[src/rtl/serial_subtractor.sv]
// Bit-serial subtractor: one bit per clock, LSB first, WIDTH-cycle RUN phase.
// Optional macro SUB_OVF_EN adds the signed-overflow output OVF.
module serial_subtractor #(
    parameter int WIDTH = 8
) (
    input  logic             clk,
    input  logic             rst,
    input  logic             start,
    input  logic [WIDTH-1:0] A,
    input  logic [WIDTH-1:0] B,
    output logic [WIDTH-1:0] D,
    output logic             Bout,
    output logic             busy,
    output logic             done,
`ifdef SUB_OVF_EN
    output logic             OVF,
`endif
    output logic [1:0]       o_dbg_state
);

    // Handshake: start is a request sampled only in IDLE (A/B captured on that
    // edge); done is a one-cycle pulse and D/Bout are valid from then until the next done.
    localparam logic [1:0] IDLE = 2'd0;
    localparam logic [1:0] RUN  = 2'd1;
    localparam logic [1:0] DONE = 2'd2;

    localparam int CW = (WIDTH > 1) ? $clog2(WIDTH) : 1;
    localparam logic [CW-1:0] CNT_LAST = CW'(WIDTH - 1);

    logic [1:0]       r_state;
    logic [WIDTH-1:0] r_a;
    logic [WIDTH-1:0] r_b;
    logic [WIDTH-2:0] r_res;
    logic             r_br;
    logic [CW-1:0]    r_cnt;
`ifdef SUB_OVF_EN
    logic             r_a_msb;
    logic             r_b_msb;
`endif

    logic             w_a;
    logic             w_b;
    logic             w_d;
    logic             w_br_next;
    logic [WIDTH-1:0] w_res_next;

    assign w_a        = r_a[0];
    assign w_b        = r_b[0];
    assign w_d        = w_a ^ w_b ^ r_br;
    assign w_br_next  = (~w_a & w_b) | (~(w_a ^ w_b) & r_br);
    // New bit enters at the MSB; after WIDTH shifts the word is aligned.
    assign w_res_next = {w_d, r_res};
    assign o_dbg_state = r_state;

    always_ff @(posedge clk) begin
        if (rst) begin
            r_state <= IDLE;
            r_a     <= '0;
            r_b     <= '0;
            r_res   <= '0;
            r_br    <= 1'b0;
            r_cnt   <= '0;
            D       <= '0;
            Bout    <= 1'b0;
            busy    <= 1'b0;
            done    <= 1'b0;
`ifdef SUB_OVF_EN
            r_a_msb <= 1'b0;
            r_b_msb <= 1'b0;
            OVF     <= 1'b0;
`endif
        end else begin
            case (r_state)
                IDLE: begin
                    if (start) begin
                        r_a     <= A;
                        r_b     <= B;
                        r_br    <= 1'b0;
                        r_cnt   <= '0;
                        busy    <= 1'b1;
                        r_state <= RUN;
`ifdef SUB_OVF_EN
                        r_a_msb <= A[WIDTH-1];
                        r_b_msb <= B[WIDTH-1];
`endif
                    end
                end
                RUN: begin
                    r_a   <= r_a >> 1;
                    r_b   <= r_b >> 1;
                    r_res <= w_res_next[WIDTH-1:1];
                    r_br  <= w_br_next;
                    r_cnt <= r_cnt + CW'(1);
                    if (r_cnt == CNT_LAST) begin
                        D       <= w_res_next;
                        Bout    <= w_br_next;
                        busy    <= 1'b0;
                        done    <= 1'b1;
                        r_state <= DONE;
`ifdef SUB_OVF_EN
                        OVF     <= (r_a_msb != r_b_msb) && (w_d != r_a_msb);
`endif
                    end
                end
                DONE: begin
                    done    <= 1'b0;
                    r_state <= IDLE;
                end
                default: begin
                    busy    <= 1'b0;
                    done    <= 1'b0;
                    r_state <= IDLE;
                end
            endcase
        end
    end

endmodule

[config.mk]
export PLATFORM = asap7
export DESIGN_NAME = serial_subtractor
export DESIGN_NICKNAME = d
export VERILOG_FILES = /design/src/rtl/serial_subtractor.sv
export SDC_FILE = /design/constraint.sdc
export NUM_CORES = 1
export LEC_CHECK = 0
export BUFFER_PORTS_ARGS = -buffer_cell BUFx2_ASAP7_75t_R
export CORE_AREA = 1 1 7.9 8.1
export CORNER = WC
export DETAILED_ROUTE_END_ITERATION = 10
export DIE_AREA = 0 0 8.9 9.1
export HOLD_SLACK_MARGIN = 3.0
export PLACE_DENSITY = 0.82
export SKIP_LAST_GASP = 1
export SYNTH_ARGS = -nofsm -noshare
export SYNTH_HDL_FRONTEND = slang
export SYNTH_SLANG_ARGS = --single-unit
export TNS_END_PERCENT = 50
[constraint.sdc]
# times in ps, capacitances in fF
create_clock -name clk -period 800 [get_ports clk]
set_clock_uncertainty 15 [all_clocks]
set_input_delay 200 -clock clk [delete_from_list [all_inputs] [get_ports clk]]
set_output_delay 200 -clock clk [all_outputs]
set_load 2 [all_outputs]
; Word level (Yosys, flattened, before mapping)
; Cells that the tools add are included.
[word_totals]
regBits = 40
in_bits = 19
output_inout_bits = 13
elab_cells = 48
[op_classes]
addsub = 1
n_eq_ne = 5
mux = 16
bitwise = 9
n_reduce_logical = 7
[op_table]
columns = cell, n
row1 = 8-bit case mux with 2 select lines, 2
row2 = 8-bit two-way mux, 2
row3 = 2-bit AND reduction, 4
row4 = 3-bit case mux with 2 select lines, 1
row5 = 1-bit two-way mux, 4
row6 = 2-bit two-way mux, 2
row7 = "2-bit != test, second input constant", 2
row8 = 1-bit inverter, 4
row9 = 1-bit case mux with 2 select lines, 2
row10 = 2-bit case mux with 2 select lines, 1
row11 = "3-bit by 1-bit adder with 3-bit output, second input constant", 1
row12 = "3-bit equality test, second input constant", 1
row13 = 3-bit two-way mux, 1
row14 = 1-bit case mux with 3 select lines, 1
row15 = 3-bit AND reduction, 1
row16 = 1-bit AND, 2
row17 = "2-bit by 1-bit equality test with 1-bit output, second input constant", 1
row18 = "2-bit equality test, second input constant", 1
row19 = 2-bit zero test, 1
row20 = 2-bit nonzero test, 1
row21 = 1-bit bitwise XOR, 2
row22 = 1-bit bitwise OR, 1

; Longest topological paths before layout
; Gate-level depths: netlist of run 1.
[logic_depth]
ltp_word = 5
depth_mapped = 7
mapped_depth_nobuf = 4

; Worst setup path before layout of run 1
; No wires, ideal clock.
[synth_timing]
kind = input -> register
start = input port rst
end = register D[4]
setup_time_ps = 27.3
t_arrival_ps = 385.6
t_required_ps = 757.7
path_slack_ps = 372.1
cell_stages = 5
path_buffers = 3
cell_sequence = BUFx2 > INVx1 > BUFx2 > OA211x2 > BUFx3
[synth_lines]
columns = item, line
row1 = from (decl), 7  ; input logic rst,
row2 = to (signal assigned), 95  ; D <= w_res_next;
row3 = to (decl), 11  ; output logic [WIDTH-1:0] D,
; No word-level cell between the ends.

; Worst setup path after layout of run 1
[layout_timing]
start = register r_state[1] (netlist: o_dbg_state[1])
end = output port o_dbg_state[1]
[layout_lines]
columns = item, line
row1 = from (decl), 30  ; logic [1:0] r_state;
row2 = from (signal assigned), 57  ; r_state <= IDLE;
row3 = from (signal assigned), 81  ; r_state <= RUN;
row4 = from (signal assigned), 99  ; r_state <= DONE;
row5 = to (decl), 18  ; output logic [1:0] o_dbg_state
; No word-level cell between the ends.

==> out/results.ini, run 1 <==
[outcome]
outcome=complete, no violations

[detailed_routing]
drc=0
wl_per_cell_um=1.427
ant_nets=0
drt_iter0_drc=27
wl_m2_um=148
wl_m4_um=29
firstDrtPassIters=2
vias_per_cell=6.127
m3_length_um=175
routed_wirelength_um=371
vias=1593

[sta]
worst_slew_pin_slew_ps=251.7
period_share=0.6922
fin_setup_tns_ps=0
timing.slew.headroom=0.2135
finalCriticalPeriod_ps=553.7
slew_viol_final=0
fmax_mhz=1806
hold_violations=0
rsz0062_at_grt=no
setup_ws_ps=246.3
setup_viol=0

[logic_synthesis]
synthFlopType=DFFHQNx1
synth_nets=220
synthCells=200
seq_area_frac_synth=0.4182
async_flop_share=0
ys_ff_latch=40
ys_types=27
yosysWarnings=1
avgSynthCellArea_um2=0.1395
synth.cell_area_um2=27.89

[cts]
cts_buffers=5
cts_tree=done
cts.clk_slew.worst_paths_ps=54
cts_resized=0
clock-root-buffer=BUFx2
holdBufCountCts=0
clk_latency_ps=79
cts_setup_buffers=0
cts.sinks=40
cts_buffer_depth=2
htree_levels=2

[layout]
final_common_cell=DFFHQNx1
diodes=0
area_growth_pct=6.062
drive_above_1_share=0.4038
fin_nets=227
final_core_util=0.6145
instances_no_fill=260
final_cell_mix=40 x DFFHQNx1, 36 x BUFx2, 23 x INVx1, 23 x NAND2x1, 18 x OA21x2

[worst_setup_path]
start_kind=flop
path_delay_family=flip-flops
slowest_stage=DFFHQNx1
critical_path_class=reg -> out
path_cells=INVx3 -> BUFx2
cpPeakStageDelay_ps=169
arrival_ps=339
critPathBufInv=2
critPathRequiredTime_ps=585
cp-end-kind=primary output
crit_fanout=15

[placed_design]
place_inst=252
place.gp.congestion=0.4915
place_ws_ps=289.8
hpwl_um=262.8
portBuffers=31

[floorplan]
core_area_um2=48.14
io_pins=32
initial_core_util=0.5794
die_area_um2=80.99
dieHeight_um=9.100
rows=26
die_w_um=8.900

[job]
max_cap_violations=0

[global_routing]
grt_pass1_vias=1612
grt_max_degree=38
overflow=0
grt_pass1_wl_um=658
track_usage=0.06453

[power]
max-vdd-ir-drop_mv=0.8251
powerDensity_mw_per_mm2=3166
p_leak_nw=327.6

[min_path]
min_path_type=reg -> reg

==> report_power, final <==
group          switching, mW  internal [mW]  leakage, nW  total (mW)
clock                 0.0147         0.0150         15.1      0.0297
sequential           0.00182         0.0494          108      0.0513
combinational        0.00634        0.00616          204      0.0127
total                 0.0229         0.0705          328      0.0937
==> Yosys cell counts, drive strengths merged (2+ instances only) <==
library cell	n	share of area
AND2	7	0.022
OA21	18	0.066
DFFHQN	40	0.42
NAND2	24	0.077
AO21	8	0.025
OR3	4	0.013
BUF	31	0.11
NOR2	2	0.0063
OA211	16	0.067
AOI221	14	0.10
INV	25	0.041
AOI21	2	0.0084
AO22	2	0.0094
==> worst paths after layout <==
| check | slack, ps | cells past startpoint | to | start |
|---|---|---|---|---|
| setup / recovery | 246 | 2 | o_dbg_state[1] | o_dbg_state[1] |
| hold / removal | 65 | 1 | r_cnt[2] | r_cnt[2] |
| setup reg to reg | 352 | 3 | r_b[4] | o_dbg_state[1] |
| hold reg to reg | 65 | 1 | r_cnt[2] | r_cnt[2] |
==> layout make-up <==
class	instances	area [µm²]
well taps	52	1.516
repair buffers	31	2.260
clock buffers	8	0.8894
flip-flops and latches	40	11.66
multi-input cells	104	12.12
inverters	25	1.137
fillers	243	18.56
==> per-layer routing <==
layer	up-vias	share of wire	GRT usage
M7	-	0	0
M6	0	0	0
M5	0	0.046	0.02769
M4	22	0.078	0.03392
M3	47	0.47	0.1233
M2	850	0.40	0.1319
M1	674	-	-
==> kinds of logic after synthesis <==
kind of cell               after synthesis  share of synthesized area
and+or+nand+nor                         40                     0.1354
AOI/OAI and AO/OA                       63                     0.2917
buffers and inverters                   56                     0.1474
DFF                                     40                     0.4182
adders and majority gates                1                   0.007318
==> sequential cells by signal (all words and copies together), names as in the netlist <==
register	cells
done	1
o_dbg_state	2
r_cnt	3
r_a	8
Bout	1
r_br	1
busy	1
r_b	8
D	8
r_res	7
==> per-stage QoR <==
| step | hold slack [ps] | instance area (µm²) | total power, mW |
|---|---|---|---|
| floorplan | 60.02 | 27.89 | 0.06554 |
| global placement | 63.62 | 28.69 | 0.06588 |
| detailed placement | 67.37 | 28.69 | 0.06598 |
| CTS | 66.70 | 29.58 | 0.09419 |
| global route | 68.02 | 29.58 | 0.09627 |
| finish | 65.21 | 29.58 | 0.09366 |
Power figures use the tool's default switching activity.
==> run 2, diff against run 1 <==
Settings changed: CORE_AREA 1 1 7.9 8.1 to 1 1 8.5 8.7, DIE_AREA 0 0 8.9 9.1 to 0 0 9.5 9.7, PLACE_DENSITY 0.82 to 0.74.
Clock period 800 ps to 470 ps, I/O delays scaled along.
==> run 2 against run 1 <==
  * Sequential cell count did not move
  * Combinational power rose by 76%
  * Final cell count rose by 3.5%
  * Non-clock buffer count rose by 5
  * Setup slack got worse by 220 ps
  * Global-route usage fell by 0.85 points
==> out/results.ini, run 2 (same netlist as run 1, synthesis figures left out) <==
[worst_setup_path]
regToRegSetupSlack_ps=81  ; -271 ps
critPathRequiredTime_ps=338  ; -247 ps
path_cells=INVx3 -> BUFx2
cpPeakStageDelay_ps=149  ; -20 ps
critical_path_class=reg -> out
slowest_stage=DFFHQNx1
rr_worst_depth=4  ; +1
arrival_ps=311  ; -28 ps
r2r-end=r_b[0]
start_kind=flop
timing.rr.start=o_dbg_state[1]
crit_fanout=10  ; -5
cp-end-kind=primary output

[floorplan]
rows=28  ; +7.7%
die_area_um2=92.15  ; +14%
die_w_um=9.500  ; +6.7%
core_area_um2=56.34  ; +17%
dieHeight_um=9.700  ; +6.6%
initial_core_util=0.4951  ; -0.08427
io_pins=32  ; unchanged

[placed_design]
place_inst=261  ; +3.6%
place.gp.congestion=0.5018  ; +2.1%
hpwl_um=264.9  ; +0.80%
dpl_cell_area_um2=29.19  ; +1.7%
place_ws_ps=99.02  ; -190.8 ps
portBuffers=31  ; unchanged

[detailed_routing]
drt_iter0_drc=33  ; +22%
wl_per_cell_um=1.446  ; +1.3%
firstDrtPassIters=3  ; +1
drc=0  ; unchanged
ant_nets=0  ; unchanged
vias=1636  ; +2.7%
routed_wirelength_um=389  ; +4.9%
vias_per_cell=6.082  ; -0.74%

[sta]
fin_setup_tns_ps=0  ; unchanged
whs_ps=57.62  ; -7.589 ps
worst_slew_pin_slew_ps=206.9  ; -44.79 ps
setup_ws_ps=26.61  ; -219.7 ps
fmax_mhz=2255
setup_viol=0  ; unchanged
finalCriticalPeriod_ps=443.4
period_share=0.9434
slew_viol_final=0  ; unchanged
rsz0062_at_grt=no
timing.slew.headroom=0.3534  ; +0.1400
hold_violations=0  ; unchanged

[layout]
top_regs=D x8, r_a x8, r_b x8
final_cell_mix=40 x DFFHQNx1, 40 x BUFx2, 23 x INVx1, 23 x NAND2x1, 18 x OA21x2
final_area_um2=30.08  ; +1.7%
drive_above_1_share=0.4178  ; +0.01399
diodes=0  ; unchanged
area_growth_pct=7.839
instances_no_fill=269  ; +3.5%
fin_nets=232  ; +2.2%

[job]
max_cap_violations=0  ; unchanged

[power]
p_comb_frac=0.139  ; +0.003
p_clk_frac=0.318  ; about the same
powerDensity_mw_per_mm2=5323  ; +68%
max-vdd-ir-drop_mv=1.301  ; +58%
p_leak_nw=333.6  ; +1.8%
seqPwrFrac=0.543  ; -0.005
p_int_mw=0.1203  ; +71%
swShare=0.2463  ; +0.002325
p_switching_mw=0.03944  ; +73%

[cts]
cts.sinks=40  ; unchanged
cts_resized=0  ; unchanged
cts_tree=done
clock-root-buffer=BUFx2
holdBufCountCts=0  ; unchanged
clk_latency_ps=79  ; about the same
cts_setup_buffers=0  ; unchanged
htree_levels=2  ; unchanged
cts_buffer_depth=2  ; unchanged
cts.clk_slew.worst_paths_ps=58  ; +4 ps
cts_buffers=5  ; unchanged

[min_path]
holdPathEnd=r_a[6]
hold_depth=3  ; +2
hp-start=A[6]
min_path_type=in -> reg

[global_routing]
overflow=0  ; unchanged
grt_pass1_wl_um=678  ; +3.0%
grt_max_degree=38  ; unchanged
grt_pass1_vias=1671  ; +3.7%
track_usage=0.05602  ; -0.008503

[outcome]
outcome=complete, no violations

## run 2: worst max path at each step
| stage | slack [ps] | end | from | cells after the start |
|---|---|---|---|---|
| after global routing | 13 | o_dbg_state[1] | o_dbg_state[1] | 2 |
| final | 27 | o_dbg_state[1] | o_dbg_state[1] | 2 |
| after detailed placement | 99 | D[7] | o_dbg_state[1] | 4 |
| after global placement | 105 | D[7] | o_dbg_state[1] | 4 |
| after CTS | 26 | o_dbg_state[1] | o_dbg_state[1] | 2 |
| after floorplan | 107 | r_res[6] | o_dbg_state[0] | 6 |
## run 2: area by class of cell
| type | count | area [µm²] |
|---|---|---|
| fill | 311 | 26.26 |
| multi-input combinational | 104 | 12.12 |
| sequential | 40 | 11.66 |
| timing repair buffer | 36 | 2.639 |
| tap | 56 | 1.633 |
| inverter | 25 | 1.137 |
| clock buffer | 8 | 0.8894 |
## run 2: worst max-delay path: cells and delay by family, from the launching register on
family	cells	cell delay, ps
buf+inv	2	82
flops	1	149
## run 2: power by group through the flow
stage	registers (mW)	logic [mW]	clock network (mW)
2_1_floorplan	0.0902	0.0211	0
3_3_place_gp	0.0903	0.0222	0
3_5_place_dp	0.0902	0.0223	0
4_1_cts	0.0870	0.0224	0.0515
5_1_grt	0.0873	0.0236	0.0540
6_report	0.0870	0.0223	0.0509
## run 2: per-stage QoR
stage	total power [mW]	utilization
6_report	0.1601	0.5339
5_1_grt	0.1649	0.5339
4_1_cts	0.1609	0.5339
3_5_place_dp	0.1126	0.5181
3_3_place_gp	0.1125	0.5181
2_1_floorplan	0.1113	-
## run 2: per-layer routing
layer	routed length, µm	track usage	up-vias
M1	-	-	684
M3	187	0.1090	57
M2	155	0.1164	872
M4	31	0.02928	23
M6	0	0	0
M5	15	0.01977	0
M7	0	0	-
==> run 3, diff against run 2 <==
Clock period 470 ps to 364 ps, I/O delays scaled along.
==> run 3 against run 2 <==
  * Utilization rose by 1.4 points
  * Wire length did not move
  * Global-route usage fell by 0.15 points
  * Critical endpoint unchanged
  * Sequential cell count did not move
==> out/results.ini, run 3 (same netlist as run 1, synthesis figures left out) <==
[floorplan]
rows=28  ; unchanged
dieHeight_um=9.700  ; unchanged
die_area_um2=92.15  ; unchanged
io_pins=32  ; unchanged
core_area_um2=56.34  ; unchanged
die_w_um=9.500  ; unchanged
initial_core_util=0.4951  ; unchanged

[sta]
setup_ws_ps=14.31  ; -12.29 ps
hold_violations=0  ; unchanged
worst_slew_pin_slew_ps=105.2  ; -101.7 ps
period_share=0.9607
setup_viol=0  ; unchanged
slew_viol_final=0  ; unchanged
timing.slew.headroom=0.6713  ; +0.3179
fmax_mhz=2860
finalCriticalPeriod_ps=349.7
rsz0062_at_grt=no

[power]
p_clk_frac=0.315  ; -0.003
p_switching_mw=0.05086  ; +29%
p_int_mw=0.1561  ; +30%
power.total_mw=0.2073  ; +29%
p_leak_nw=356.6  ; +6.9%
swShare=0.2454  ; -0.0009360
powerDensity_mw_per_mm2=6709  ; +26%
max-vdd-ir-drop_mv=1.855  ; +43%
p_comb_frac=0.144  ; +0.005
seqPwrFrac=0.541  ; -0.002

[detailed_routing]
drc=0  ; unchanged
firstDrtPassIters=2  ; -1
routed_wirelength_um=389  ; unchanged
drt_iter0_drc=36  ; +9.1%
ant_nets=0  ; unchanged
wl_per_cell_um=1.404  ; -2.9%
vias_per_cell=6.087  ; about the same
vias=1686  ; +3.1%

[cts]
cts.sinks=40  ; unchanged
cts_buffers=5  ; unchanged
clock-root-buffer=BUFx2
cts_tree=done
cts.clk_slew.worst_paths_ps=54  ; -3 ps
clk_latency_ps=78  ; about the same
htree_levels=2  ; unchanged
holdBufCountCts=0  ; unchanged
cts_buffer_depth=2  ; unchanged

[worst_setup_path]
slowest_stage=DFFHQNx1
cp_common_cell=BUFx3
path_cells=BUFx3 -> INVx4 -> BUFx3
critPathBufInv=3  ; +1
crit_start=o_dbg_state[1]
crit_fanout=2  ; -8
start_kind=flop
cp-end-kind=primary output
crit_path_end=o_dbg_state[1]
rr_worst_depth=7  ; +3
arrival_ps=244  ; -67 ps
critPathRequiredTime_ps=258  ; -80 ps
path_depth=3  ; +1
timing.rr.start=o_dbg_state[1]
critical_path_class=reg -> out
r2r-end=Bout
cpPeakStageDelay_ps=90  ; -59 ps
regToRegSetupSlack_ps=18  ; -63 ps
path_delay_family=flip-flops

[layout]
diodes=0  ; unchanged
fillers=277  ; -11%
drive_above_1_share=0.4389  ; +0.02107
final_core_util=0.5484  ; +0.01449
final_cell_mix=42 x BUFx2, 40 x DFFHQNx1, 23 x INVx1, 23 x NAND2x1, 18 x OA21x2
final_common_cell=BUFx2
instances_no_fill=277  ; +3.0%
area_growth_pct=10.77
top_regs=D x8, r_a x8, r_b x8
final_area_um2=30.90  ; +2.7%
fin_nets=240  ; +3.4%

[global_routing]
grt_max_degree=38  ; unchanged
grt_pass1_wl_um=654  ; -3.5%
overflow=0  ; unchanged
track_usage=0.05457  ; -0.001455
grt_pass1_vias=1567  ; -6.2%

[min_path]
hold_depth=2  ; -1
min_path_type=in -> reg

[placed_design]
place_inst=265  ; +1.5%
place_ws_ps=35.76  ; -63.26 ps
portBuffers=31  ; unchanged
dpl_cell_area_um2=29.66  ; +1.6%
place.gp.congestion=0.4938  ; -1.6%
hpwl_um=275.1  ; +3.9%

[job]
max_cap_violations=0  ; unchanged

[outcome]
outcome=complete, no violations

[run 3: metal layers]
metal	wire (µm)	track usage	share of wire
M2	150	0.1125	0.39
M3	183	0.1033	0.47
M4	35	0.02703	0.090
M5	20	0.02561	0.051
M6	0	0	0
M7	0	0	0
[run 3: cell type report]
| cell class | count | area (µm²) | area share |
|---|---|---|---|
| repair buffers | 44 | 3.426 | 0.1109 |
| inverters | 25 | 1.166 | 0.03775 |
| well taps | 56 | 1.633 | 0.05286 |
| multi-input cells | 104 | 12.12 | 0.3922 |
| flip-flops and latches | 40 | 11.66 | 0.3775 |
| clock buffers | 8 | 0.8894 | 0.02879 |
[run 3: repair_timing]
item	in CTS	in global routing
gates cloned	0	0
endpoints found under the setup margin	2	1
resized for setup	1	2
setup buffers	3	1
[run 3: worst register-to-register path: stages, from the launching register on]
cell      delay (ps)
DFFHQNx1          90
BUFx3             39
INVx4             12
BUFx2             33
NOR3x2            29
BUFx6f            45
NAND2x1           21
OA211x2           42
[run 3: through the flow]
stage               hold WS, ps  TNS [ps]
floorplan                 60.02         0
global placement          62.39         0
detailed placement        63.43         0
CTS                       28.83    -1.471
global route              23.89         0
finish                    29.49         0
[run 3: worst min path at each step]
stage | slack [ps] | to | from
4_1_cts | 29 | r_b[2] | rst
2_1_floorplan | 60 | r_cnt[2] | r_cnt[2]
3_3_place_gp | 62 | r_cnt[2] | r_cnt[2]
3_5_place_dp | 63 | r_cnt[2] | r_cnt[2]
5_1_grt | 24 | r_b[1] | rst
6_report | 29 | r_b[2] | rst
[run 3: power groups by stage]
| stage | combinational (mW) | clock [mW] | sequential (mW) |
|---|---|---|---|
| floorplan | 0.0272 | 0 | 0.116 |
| global placement | 0.0292 | 0 | 0.116 |
| detailed placement | 0.0294 | 0 | 0.116 |
| CTS | 0.0300 | 0.0659 | 0.112 |
| global route | 0.0315 | 0.0689 | 0.113 |
| finish | 0.0298 | 0.0653 | 0.112 |
